<file path="src/rtl/c1_csum_ctrl.sv">
// ============================================================================
// c1_csum_ctrl : ones' complement checksum controller over a valid/ready stream
// Optional block-verify flag enabled by defining C1_CSUM_VERIFY_EN.
// Revision: 1.0
// ============================================================================
`default_nettype none

module c1_csum_ctrl #(
  parameter int W  = 4,
  parameter int LW = 4
) (
  input  logic          clk,
  input  logic          rst,
  input  logic          start,
  input  logic [LW-1:0] len,
  input  logic [W-1:0]  in_data,
  input  logic          in_valid,
  output logic          in_ready,
  output logic          busy,
  output logic          done,
  output logic [W-1:0]  csum,
  output logic          chk_ok
);

  localparam logic [1:0] S_IDLE = 2'd0;
  localparam logic [1:0] S_ACC  = 2'd1;
  localparam logic [1:0] S_DONE = 2'd2;

  logic [1:0]    r_state;
  logic [W-1:0]  r_acc;
  logic [LW-1:0] r_cnt;
  logic [W-1:0]  r_csum;

  logic [W:0]    w_raw;
  logic [W-1:0]  w_sum;
  logic          w_xfer;
  logic          w_last;

  // End-around carry: folding the carry back in cannot carry out again.
  assign w_raw  = {1'b0, r_acc} + {1'b0, in_data};
  assign w_sum  = w_raw[W-1:0] + W'(w_raw[W]);
  assign w_xfer = (r_state == S_ACC) && in_valid;
  assign w_last = w_xfer && (r_cnt == LW'(1));

  always_ff @(posedge clk) begin
    if (rst) begin
      r_state <= S_IDLE;
      r_acc   <= '0;
      r_cnt   <= '0;
      r_csum  <= '0;
    end else begin
      case (r_state)
        S_IDLE: begin
          if (start) begin
            r_acc <= '0;
            if (len != '0) begin
              r_cnt   <= len;
              r_state <= S_ACC;
            end else begin
              r_csum  <= {W{1'b1}};
              r_state <= S_DONE;
            end
          end
        end
        S_ACC: begin
          if (w_xfer) begin
            r_acc <= w_sum;
            r_cnt <= r_cnt - LW'(1);
            // Checksum is captured on the last transfer so it is valid alongside done.
            if (w_last) begin
              r_csum  <= ~w_sum;
              r_state <= S_DONE;
            end
          end
        end
        S_DONE:  r_state <= S_IDLE;
        default: r_state <= S_IDLE;
      endcase
    end
  end

  assign in_ready = (r_state == S_ACC);
  assign busy     = (r_state == S_ACC) || (r_state == S_DONE);
  assign done     = (r_state == S_DONE);
  assign csum     = r_csum;

`ifdef C1_CSUM_VERIFY_EN
  logic r_chk_ok;

  always_ff @(posedge clk) begin
    if (rst) begin
      r_chk_ok <= 1'b0;
    end else if ((r_state == S_IDLE) && start && (len == '0)) begin
      r_chk_ok <= 1'b0;
    end else if (w_last) begin
      r_chk_ok <= (w_sum == {W{1'b1}});
    end
  end

  assign chk_ok = r_chk_ok;
`else
  assign chk_ok = 1'b0;
`endif

endmodule

`default_nettype wire

</file>
<file path="config.mk">
export PLATFORM = asap7
export DESIGN_NAME = c1_csum_ctrl
export DESIGN_NICKNAME = d
export VERILOG_FILES = /design/src/rtl/c1_csum_ctrl.sv
export SDC_FILE = /design/constraint.sdc
export NUM_CORES = 1
export LEC_CHECK = 0
export BUFFER_PORTS_ARGS = -buffer_cell BUFx2_ASAP7_75t_R
export CAP_MARGIN = 20
export CORE_MARGIN = 1.5
export CORE_UTILIZATION = 54
export CORNER = TC
export DETAILED_ROUTE_END_ITERATION = 6
export MAX_ROUTING_LAYER = M5
export PLACE_DENSITY_LB_ADDON = 0.2
export SETUP_SLACK_MARGIN = 50.0
export SLEW_MARGIN = 20
export SYNTH_ARGS = -nofsm -noshare
export SYNTH_HDL_FRONTEND = slang
export SYNTH_SLANG_ARGS = --single-unit
</file>
<file path="constraint.sdc">
# times in ps, capacitances in fF
create_clock -name clk -period 580 [get_ports clk]
set_clock_uncertainty 20 [all_clocks]
set_input_delay 0 -clock clk [delete_from_list [all_inputs] [get_ports clk]]
set_output_delay 0 -clock clk [all_outputs]
set_load 0.5 [all_outputs]
</file>
# After elaboration in Yosys (flattened, before gate mapping)

Cells that the tools add are included.

Register bits after elaboration: 14

Bitwise gates (word level): 1
Equality and inequality tests: 8
Reduce and logical (&&, ||, !) cells: 10
Multiplexer cells: 17
Add/subtract/negate cells: 3

Operators by type and width:

| cell                | number |
|---|---|
| $mux 4              | 9 |
| $pmux 4 s2          | 3 |
| $mux 2              | 4 |
| $ne 2x2->1 const B  | 3 |
| $reduce_and 3->1    | 2 |
| $add 4x4->5         | 1 |
| $reduce_and 5->1    | 1 |
| $add 4x1->4         | 1 |
| $eq 4x1->1 const B  | 1 |
| $ne 2x1->1 const B  | 2 |
| $not 4->4           | 1 |
| $pmux 2 s2          | 1 |
| $reduce_and 4->1    | 1 |
| $reduce_bool 4->1   | 1 |
| $sub 4x1->4 const B | 1 |
| $eq 2x1->1 const B  | 1 |
| $eq 2x2->1 const B  | 1 |
| $logic_and 1x1->1   | 2 |
| $logic_not 2->1     | 1 |
| $reduce_bool 2->1   | 1 |
| $logic_or 1x1->1    | 1 |

# Depth between registers and ports, before layout

Gate-level depths: netlist of the first run.

Depth in word-level cells: 6
Gate-level depth with buffers: 9
Mapped depth without buffers: 9

# Worst setup path before layout of the first run

OpenSTA, ideal clock, no wires.

Kind: reg-to-reg
Start: register r_acc[0]
End: register r_acc[2]
Path slack: 265.6 ps
Path buffers: 0
Required time: 539.5 ps
Stages on the path, launching flop included: 9
Setup time: 20.5 ps
Clock period less this slack: 314.4 ps
Arrival time: 273.8 ps
Cells stage by stage: DFFHQNx1 > INVx1 > AND2x2 > FAx1 > INVx1 > FAx1 > OR5x1 > NOR2x1 > AO221x1

Longest elaborated chain between the ends: 4

Ends and longest elaborated chain:

| element                  | line | text |
|---|---|---|
| start: declaration       | 30   | `logic [W-1:0] r_acc;` |
| start signal: assignment | 67   | `r_acc <= w_sum;` |
| $add 4x4->5              | 40   | `assign w_raw = {1'b0, r_acc} + {1'b0, in_data};` |
| $add 4x1->4              | 41   | `assign w_sum = w_raw[W-1:0] + W'(w_raw[W]);` |
| $mux 4                   | 66   | `if (w_xfer) begin` |
| $pmux 4 s2               | 52   | `case (r_state)` |

Every way passes these cells. The select of a mux whose other input is x is not followed.
A chain may end at the register's enable or synchronous reset.

# Worst setup path after layout of the first run

Start: register r_acc[0]
End: register r_csum[2], in the netlist csum[2]

Longest elaborated chain between the ends: 6

Ends and longest elaborated chain:

| element                | line | text |
|---|---|---|
| $add 4x4->5            | 40   |  |
| $add 4x1->4            | 41   |  |
| $not 4->4              | 71   | `r_csum <= ~w_sum;` |
| $mux 4                 | 70   | `if (w_last) begin` |
| $mux 4                 | 66   |  |
| $pmux 4 s2             | 52   |  |
| end signal: assignment | 60   | `r_csum <= {W{1'b1}};` |
| end signal: assignment | 71   |  |
| end: declaration       | 32   | `logic [W-1:0] r_csum;` |

Every way passes these cells. The select of a mux whose other input is x is not followed.

==> metrics.cfg, run 1 <==
[grt]
grt_max_degree = 11
grt_usage_pct = 6.843
grt_pass1_wl_um = 467
grt_pass1_vias = 1077
grt-ovfl-total = 0

[synth]
ys_types = 35
ys_ff_latch = 14
ys_warn_count = 1
synthTopCellsByArea = DFFHQNx1, INVx1, AOI21x1
yosysSeqAreaShare_pct = 28.90
syn_inst = 115
avgSynthCellArea_um2 = 0.1229
synthFlopType = DFFHQNx1
synth_top_area_cell = DFFHQNx1
syn_area_um2 = 14.13
synth_top_area_share_pct = 28.90
async_flop_share_pct = 0
synth_fp_nets = 129

[timing]
maxSlewViolCount = 0
finalHoldViolCount = 0
period_share_pct = 57.55
setup_viol_count_final = 0
tightestPinTransition_ps = 102.3
setup_tns_ps = 0
slew_headroom_pct = 68.02
rsz0062_at_grt = no
whs_ps = 5.544
period_minus_slack_ps = 333.8
fmax_ghz = 2.996

[power_and_ir_drop]
power.leakage_nw = 13.71
power.total_mw = 0.07461
power.density_nw_per_um2 = 4311
ir_drop_mv = 1.889

[routing]
m3_length_um = 131
drtAntennaViolNets = 0
via_per_inst = 6.204
wl_m2_um = 107
dr.pass1.iters = 2
via_count = 1123
wl_m4_um = 29
drt_wl_total_um = 277
drc = 0
post_drt_wl_per_cell_um = 1.530
first_iter_violations = 31

[setup_path]
startpoint = r_acc[0]$_SDFFE_PP0P_
arrival_ps = 348
crit_type = flip-flop to flip-flop
required_ps = 594
path_max_fanout = 4
r2r_cells = 6
reg2reg_to = csum[2]$_SDFFE_PP0P_
endpoint_kind = flip-flop
timing.rr.start = r_acc[0]$_SDFFE_PP0P_
rrSetupSlack_ps = 246
start_kind = flip-flop

[floorplanning]
dieArea_um2 = 65.84
die_w_um = 8.114
ios = 20
die_h_um = 8.114
placementRows = 18
initial_core_util_pct = 57.27
core_um2 = 24.67

[placement]
io_buffers = 18
dp_hpwl_um = 219
dp.cells = 164
gp_congestion = 0.5192

[cts]
post_cts_resized = 0
root_buffer = BUFx2
tritoncts = done
clkSlewWorstSetupHoldPaths_ps = 27
numClockSinks = 14
clk_latency_ps = 43
htreeDepth = 1
cts_buffers = 3
cts_max_path_buffers = 2

[hold_path]
hp-start = len[0]
worst_hold_path.num_cells = 6
min_to = r_cnt[0]$_SDFFE_PP0P_
hp-class = primary input to flip-flop

[cells_and_area]
antenna_cells = 0
post_route_cells_drive_above_1_share_pct = 42.76
fill_cells = 144
syn_to_final_growth_pct = 22.50
finalNetCount = 160
fin_cells = 181
utilization_pct = 70.15

[run]
cap_violations = 0

[outcome]
status = complete, no violations

registers in the layout, summed over array words and instances, names as in the netlist:
name / count
r_cnt: 4
r_acc: 4
csum: 4
r_state: 2
cell families (layout without fill, tap and decap cells):
group                    after synthesis  in the layout  synth area share (%)
AO/OA/AOI/OAI                         30             30                 25.80
XOR/XNOR                               6              6                 6.811
adder cells (fa/ha/maj)                3              3                 3.818
buffers and inverters                 24             54                 9.494
flip-flops                            14             14                 28.90
other                                  1              1                0.3096
AND/OR/NAND/NOR                       37             37                 24.87
metrics by stage:
stage | setup slack [ps] | cell area [um^2]
finish | 246.2 | 17.31
global route | 234.9 | 17.31
detailed placement | 241.1 | 16.02
floorplan | 265.6 | 14.13
global placement | 257.7 | 16.02
CTS | 244.6 | 17.31
placed cells by master, fill, tap and decap left out, types with 2 or more instances in the layout:
cell / netlist / layout
AOI21x1: 6 / 6
OA21x2: 4 / 4
OAI21x1: 2 / 2
NOR2x1: 6 / 6
AO32x1: 3 / 3
OR3x1: 2 / 2
AO21x1: 7 / 7
OR4x1: 3 / 3
NAND2x1: 5 / 5
AND3x1: 5 / 5
XOR2x2: 2 / 2
OA211x2: 2 / 2
AND2x2: 5 / 5
XNOR2x2: 4 / 4
BUFx2: 2 / 34
OA31x2: 2 / 2
AND5x1: 3 / 3
FAx1: 2 / 2
OR5x1: 2 / 2
INVx1: 17 / 17
DFFHQNx1: 14 / 14
OR2x2: 3 / 3
per-layer routing:
layer | part of all wire [%] | track usage [%]
M6 | 0 | -
M4 | 10 | 2.030
M3 | 47 | 9.879
M7 | 0 | -
M5 | 3.2 | 1.438
M2 | 39 | 12.28
how the worst max path moves through the flow:
stage                             to  slack [ps]  depth (start not counted)
5_1_grt         csum[2]$_SDFFE_PP0P_         235                          6
2_1_floorplan  r_acc[2]$_SDFFE_PP0P_         266                          8
4_1_cts         csum[2]$_SDFFE_PP0P_         245                          6
3_3_place_gp    csum[2]$_SDFFE_PP0P_         258                          6
3_5_place_dp    csum[2]$_SDFFE_PP0P_         241                          6
6_report        csum[2]$_SDFFE_PP0P_         246                          6
critical path, stage by stage, from the launching register on:
cell and delay (ps):
DFFHQNx1 64, INVx1 13, AND2x2 22, FAx1 88, AOI211x1 53, XNOR2x2 38, OA31x2 26
power breakdown:
part           total, mW  internal, mW  switching (mW)
combinational     0.0226        0.0118          0.0108
sequential        0.0340        0.0312         0.00276
clock             0.0180       0.00846         0.00957
cell usage after synthesis, types with 2 or more instances:
library cell	n
NAND2x1	5
OR2x2	3
AO32x1	3
OA31x2	2
OR3x1	2
DFFHQNx1	14
NOR2x1	6
BUFx3	2
AOI21x1	6
AND3x1	5
XNOR2x2	4
AND5x1	3
FAx1	2
OR5x1	2
BUFx2	2
AND2x2	5
XOR2x2	2
OAI21x1	2
INVx1	17
AO21x1	7
OA21x2	4
OA211x2	2
OR4x1	3
layout make-up:
type                       instances  area (um^2)  share of cell area, %
multi-input combinational         76        8.661                  50.04
sequential                        14        4.082                  23.59
timing repair buffer              31        2.260                  13.06
tap                               36        1.050                  6.066
inverter                          19       0.8748                  5.055
clock buffer                       4       0.3353                  1.938
tie                                1      0.04374                 0.2527
timing repair:
| item | in CTS | in global routing |
|---|---|---|
| setup buffers | 0 | 0 |
| hold buffers | 13 | 0 |
| endpoints found under the hold margin | 13 | 0 |
(Power assumes the default switching activity.)
==> inputs of run 2 (changes only) <==
==> constraint.sdc (replaced) <==
# times in ps, capacitances in fF
create_clock -name clk -period 310 [get_ports clk]
set_clock_uncertainty 20 [all_clocks]
set_input_delay 0 -clock clk [delete_from_list [all_inputs] [get_ports clk]]
set_output_delay 0 -clock clk [all_outputs]
set_load 0.5 [all_outputs]
==> metrics.cfg, run 2 (synthesis results as in run 1) <==
[power_and_ir_drop]
p_clk_share_pct = 23.5
power.total_mw = 0.1454
swShare_pct = 30.97
p_sw_mw = 0.04502
ir_drop_mv = 3.606
p_comb_share_pct = 33.2
power.leakage_nw = 15.33
power.internal_mw = 0.1003
seqPwrFrac_pct = 43.3
power.density_nw_per_um2 = 7969

[setup_path]
start_kind = flip-flop
path_max_fanout = 3
crit_type = flip-flop to flip-flop
crit_buf_inv = 3
cp_top_family = simple AND/OR/NAND/NOR gates
cp_slowest_cell = DFFHQNx1
required_ps = 324
path_cells = INVx1, AND2x2, FAx1, INVx1, FAx1, BUFx3, OR5x1, NOR2x1, AO221x1
crit_path_max_incr_delay_ps = 58
arrival_ps = 328
endpoint_kind = flip-flop

[timing]
period_share_pct = 101.6
whs_ps = 5.229
rsz0062_at_grt = yes
finalHoldViolCount = 0
layout_setup_ws_ps = -4.925
setup_viol_count_final = 2
period_minus_slack_ps = 314.9
fmax_ghz = 3.175
setup_tns_ps = -5.932
slew_headroom_pct = 74.65
maxSlewViolCount = 0
tightestPinTransition_ps = 81.12

[floorplanning]
placementRows = 18
initial_core_util_pct = 57.27
core_um2 = 24.67
ios = 20
die_h_um = 8.114
die_w_um = 8.114
dieArea_um2 = 65.84

[placement]
dp_hpwl_um = 217.6
io_buffers = 18
gp_congestion = 0.5439

[cts]
clk_latency_ps = 43
clkSlewWorstSetupHoldPaths_ps = 28
htreeDepth = 1
numClockSinks = 14
root_buffer = BUFx2
cts_max_path_buffers = 2
tritoncts = done
cts_buffers = 3

[run]
cap_violations = 0

[cells_and_area]
finalNetCount = 170
post_route_cells_drive_above_1_share_pct = 47.74
fill_cells = 132
final_cell_mix = BUFx2, INVx1, DFFHQNx1
multi_input_area_um2 = 8.675
syn_to_final_growth_pct = 29.10
utilization_pct = 73.94
antenna_cells = 0
layout.area.seq_um2 = 4.097
final_common_cell = BUFx2

[routing]
wl_m2_um = 115
first_iter_violations = 17
via_count = 1168
wl_m4_um = 31
via_per_inst = 6.115
drt_wl_total_um = 301
drtAntennaViolNets = 0
post_drt_wl_per_cell_um = 1.576
dr.pass1.iters = 2
m3_length_um = 145
drc = 0

[hold_path]
hp-class = primary input to flip-flop

[grt]
grt_pass1_vias = 1130
grt_usage_pct = 7.372
grt-ovfl-total = 0
grt_pass1_wl_um = 498
grt_max_degree = 11

[outcome]
status = finished, violations left
failed_checks = setup timing

==> run 2: changes by cell type in the layout (fill, tap and decap cells not counted), sizes merged <==
cell  previous run  this run
BUF             35        45
==> run 2: power by group through the flow <==
stage | Clock [mW] | Sequential [mW] | Combinational (mW)
finish | 0.0341 | 0.0629 | 0.0483
global route | 0.0359 | 0.0632 | 0.0504
CTS | 0.0341 | 0.0628 | 0.0454
detailed placement | 0 | 0.0652 | 0.0418
global placement | 0 | 0.0651 | 0.0414
floorplan | 0 | 0.0642 | 0.0337
==> run 2: repair_timing <==
action                     CTS  global route
hold endpoints to repair    13             0
setup endpoints to repair   12            10
gates cloned                 0             0
resized for setup            2             1
setup buffers                1             4
pin swaps                    4             5
hold buffers                12             0
==> run 2: per-layer routing <==
layer | GRT usage [%] | up-vias | share of wire, %
M5 | 1.688 | 0 | 3.0
M1 | - | 472 | -
M3 | 10.81 | 82 | 48
M4 | 1.784 | 10 | 10
M6 | - | 0 | 0
M7 | - | - | 0
M2 | 13.27 | 604 | 38
==> run 2: final cells by class <==
cell class / count / share of cell area (%)
clock buffers: 4 / 1.839
inverters: 19 / 4.876
multi-input cells: 76 / 47.56
flip-flops and latches: 14 / 22.46
well taps: 36 / 5.755
tie cells: 1 / 0.2398
repair buffers: 41 / 17.27
==> run 2: per-stage QoR <==
step | setup slack [ps] | instance area (um^2) | std cells
CTS | -3.044 | 17.88 | 187
global route | -16.12 | 18.24 | 191
detailed placement | -6.983 | 16.55 | 170
floorplan | -2.511 | 14.13 | 115
global placement | 0.8244 | 16.55 | 170
finish | -4.925 | 18.24 | 191
==> run 2: worst register-to-register path: stages, from the launching register on <==
cell and delay [ps]:
DFFHQNx1 58, INVx1 10, AND2x2 22, FAx1 26, INVx1 20, FAx1 47
BUFx3 26, OR5x1 46, NOR2x1 11, AO221x1 20
==> run 2: final timing paths <==
| path | to | slack [ps] | start | cells after the start |
|---|---|---|---|---|
| worst min register to register | csum[3]$_SDFFE_PP0P_ | 41 | csum[3]$_SDFFE_PP0P_ | 1 |
| worst max register to register | r_acc[2]$_SDFFE_PP0P_ | -5 | r_acc[0]$_SDFFE_PP0P_ | 9 |
| worst max-delay path | r_acc[2]$_SDFFE_PP0P_ | -5 | r_acc[0]$_SDFFE_PP0P_ | 9 |
| worst min-delay path | r_cnt[0]$_SDFFE_PP0P_ | 5 | len[0] | 6 |
==> inputs of run 3 (changes only) <==
--- a/config.mk
+++ b/config.mk
@@ -6,9 +6,9 @@
 export NUM_CORES = 1
 export LEC_CHECK = 0
 export BUFFER_PORTS_ARGS = -buffer_cell BUFx2_ASAP7_75t_R
-export CAP_MARGIN = 20
+export CAP_MARGIN = 5
 export CORE_MARGIN = 1.5
-export CORE_UTILIZATION = 54
+export CORE_UTILIZATION = 55
 export CORNER = TC
 export DETAILED_ROUTE_END_ITERATION = 6
 export MAX_ROUTING_LAYER = M5
==> metrics.cfg, run 3 (synthesis results as in run 1) <==
[outcome]
status = finished, violations left
failed_checks = setup timing

[hold_path]
worst_hold_path.num_cells = 6
min_to = r_cnt[0]$_SDFFE_PP0P_
hp-start = len[0]
hp-class = primary input to flip-flop

[routing]
post_drt_wl_per_cell_um = 1.589
via_per_inst = 6.374
drtAntennaViolNets = 0
dr.pass1.iters = 2
first_iter_violations = 38
via_count = 1211
drc = 0
drt_wl_total_um = 302

[run]
cap_violations = 0

[setup_path]
reg2reg_to = r_acc[2]$_SDFFE_PP0P_
timing.rr.start = r_acc[0]$_SDFFE_PP0P_
crit_path_max_incr_delay_ps = 58
cp_slowest_cell = DFFHQNx1
arrival_ps = 323
path_max_fanout = 3
required_ps = 322
r2r_cells = 9
rrSetupSlack_ps = -0.9
endpoint_kind = flip-flop
start_kind = flip-flop
crit_type = flip-flop to flip-flop
path_cells = INVx1, AND2x2, FAx1, INVx1, FAx1, BUFx3, OR5x1, NOR2x1, AO221x1

[placement]
dp.cells = 168
gp_congestion = 0.5326
dp_slack_ps = -9.132
dp_hpwl_um = 223.9
io_buffers = 18

[timing]
period_minus_slack_ps = 310.9
finalHoldViolCount = 0
period_share_pct = 100.3
rsz0062_at_grt = yes
setup_viol_count_final = 1
tightestPinTransition_ps = 81.72
maxSlewViolCount = 0
slew_headroom_pct = 74.46
layout_setup_ws_ps = -0.8602
fmax_ghz = 3.217

[cells_and_area]
fill_cells = 131
syn_to_final_growth_pct = 28.17
fin_cells = 190
post_route_cells_drive_above_1_share_pct = 46.75
finalNetCount = 169
final_cell_mix = BUFx2, INVx1, DFFHQNx1
final_common_cell = BUFx2
antenna_cells = 0

[power_and_ir_drop]
swShare_pct = 31.28
power.leakage_nw = 15.13
power.density_nw_per_um2 = 7970
p_comb_share_pct = 32.2
p_sw_mw = 0.04514
p_clk_share_pct = 24.0
ir_drop_mv = 4.306
seqPwrFrac_pct = 43.8
power.internal_mw = 0.09917

[cts]
numClockSinks = 14
root_buffer = BUFx2
tritoncts = done
clk_latency_ps = 44
cts_buffers = 3
clkSlewWorstSetupHoldPaths_ps = 28
cts_max_path_buffers = 2
htreeDepth = 1

[grt]
grt_usage_pct = 7.383
grt_pass1_vias = 1133
grt_max_degree = 10
grt-ovfl-total = 0
grt_pass1_wl_um = 490

[floorplanning]
die_h_um = 8.068
ios = 20
dieArea_um2 = 65.09
core_um2 = 24.41
die_w_um = 8.068
initial_core_util_pct = 57.89
placementRows = 18

[run 3: cell count changes in the layout (fill, tap and decap cells not counted), sizes merged]
cell,delta
BUF,-1
[run 3: power by group through the flow]
stage | Combinational (mW) | Sequential (mW) | Clock, mW
detailed placement | 0.0407 | 0.0655 | 0
floorplan | 0.0337 | 0.0642 | 0
global placement | 0.0401 | 0.0655 | 0
finish | 0.0465 | 0.0632 | 0.0346
global route | 0.0483 | 0.0635 | 0.0358
CTS | 0.0460 | 0.0631 | 0.0343
[run 3: layout make-up]
class	count	area (um^2)	area share, %
Multi-Input combinational cell	76	8.661	47.83
Sequential cell	14	4.097	22.62
Timing Repair Buffer	40	3.047	16.83
Tap cell	36	1.050	5.797
Inverter	19	0.8748	4.831
Clock buffer	4	0.3353	1.852
Tie cell	1	0.04374	0.2415
[run 3: repair_timing]
action | in CTS | in global routing
pin swaps | 5 | 7
hold endpoints to repair | 13 | 0
setup buffers | 5 | 0
resized for setup | 1 | 0
endpoints found under the setup margin | 13 | 10
hold buffers | 13 | 0
cloned | 0 | 0
[run 3: how the worst max path moves through the flow]
stage                                     start               endpoint  slack, ps  depth (start not counted)
after global routing      r_acc[0]$_SDFFE_PP0P_  r_acc[2]$_SDFFE_PP0P_        -12                          9
after floorplan           r_acc[0]$_SDFFE_PP0P_  r_acc[2]$_SDFFE_PP0P_         -3                          8
after global placement    r_acc[0]$_SDFFE_PP0P_  r_acc[2]$_SDFFE_PP0P_         -1                          8
after CTS                 r_acc[0]$_SDFFE_PP0P_  r_acc[2]$_SDFFE_PP0P_         -5                          9
final                     r_acc[0]$_SDFFE_PP0P_  r_acc[2]$_SDFFE_PP0P_       -0.9                          9
after detailed placement  r_acc[0]$_SDFFE_PP0P_  r_acc[2]$_SDFFE_PP0P_         -9                          8
[run 3: critical path, delay by kind of cell (launching register included)]
kind | cells | cell delay (ps)
fa+ha+maj | 2 | 70
simple gates | 3 | 78
buf+inv | 3 | 53
flops | 1 | 58
compound gates | 1 | 19
[run 3: layer usage]
| layer | vias to the layer above | routed length, um | part of all wire [%] | track usage [%] |
|---|---|---|---|---|
| M1 | 470 | - | - | - |
| M2 | 646 | 115 | 38 | 12.48 |
| M3 | 77 | 143 | 47 | 11.06 |
| M4 | 18 | 31 | 10 | 2.542 |
| M5 | 0 | 11 | 3.6 | 1.512 |
| M6 | 0 | 0 | 0 | - |
| M7 | - | 0 | 0 | - |
[run 3: metrics by stage]
step | utilization [%] | setup TNS, ps | power (mW) | hold WS, ps | instance area (um^2)
2_1_floorplan | - | -2.511 | 0.09790 | 2.655 | 14.13
3_3_place_gp | 67.08 | -1.078 | 0.1056 | 14.35 | 16.37
3_5_place_dp | 67.08 | -9.132 | 0.1062 | 14.98 | 16.37
4_1_cts | 74.19 | -4.948 | 0.1434 | 3.912 | 18.11
5_1_grt | 74.19 | -21.97 | 0.1476 | 5.332 | 18.11
6_report | 74.19 | -0.8602 | 0.1443 | 4.768 | 18.11
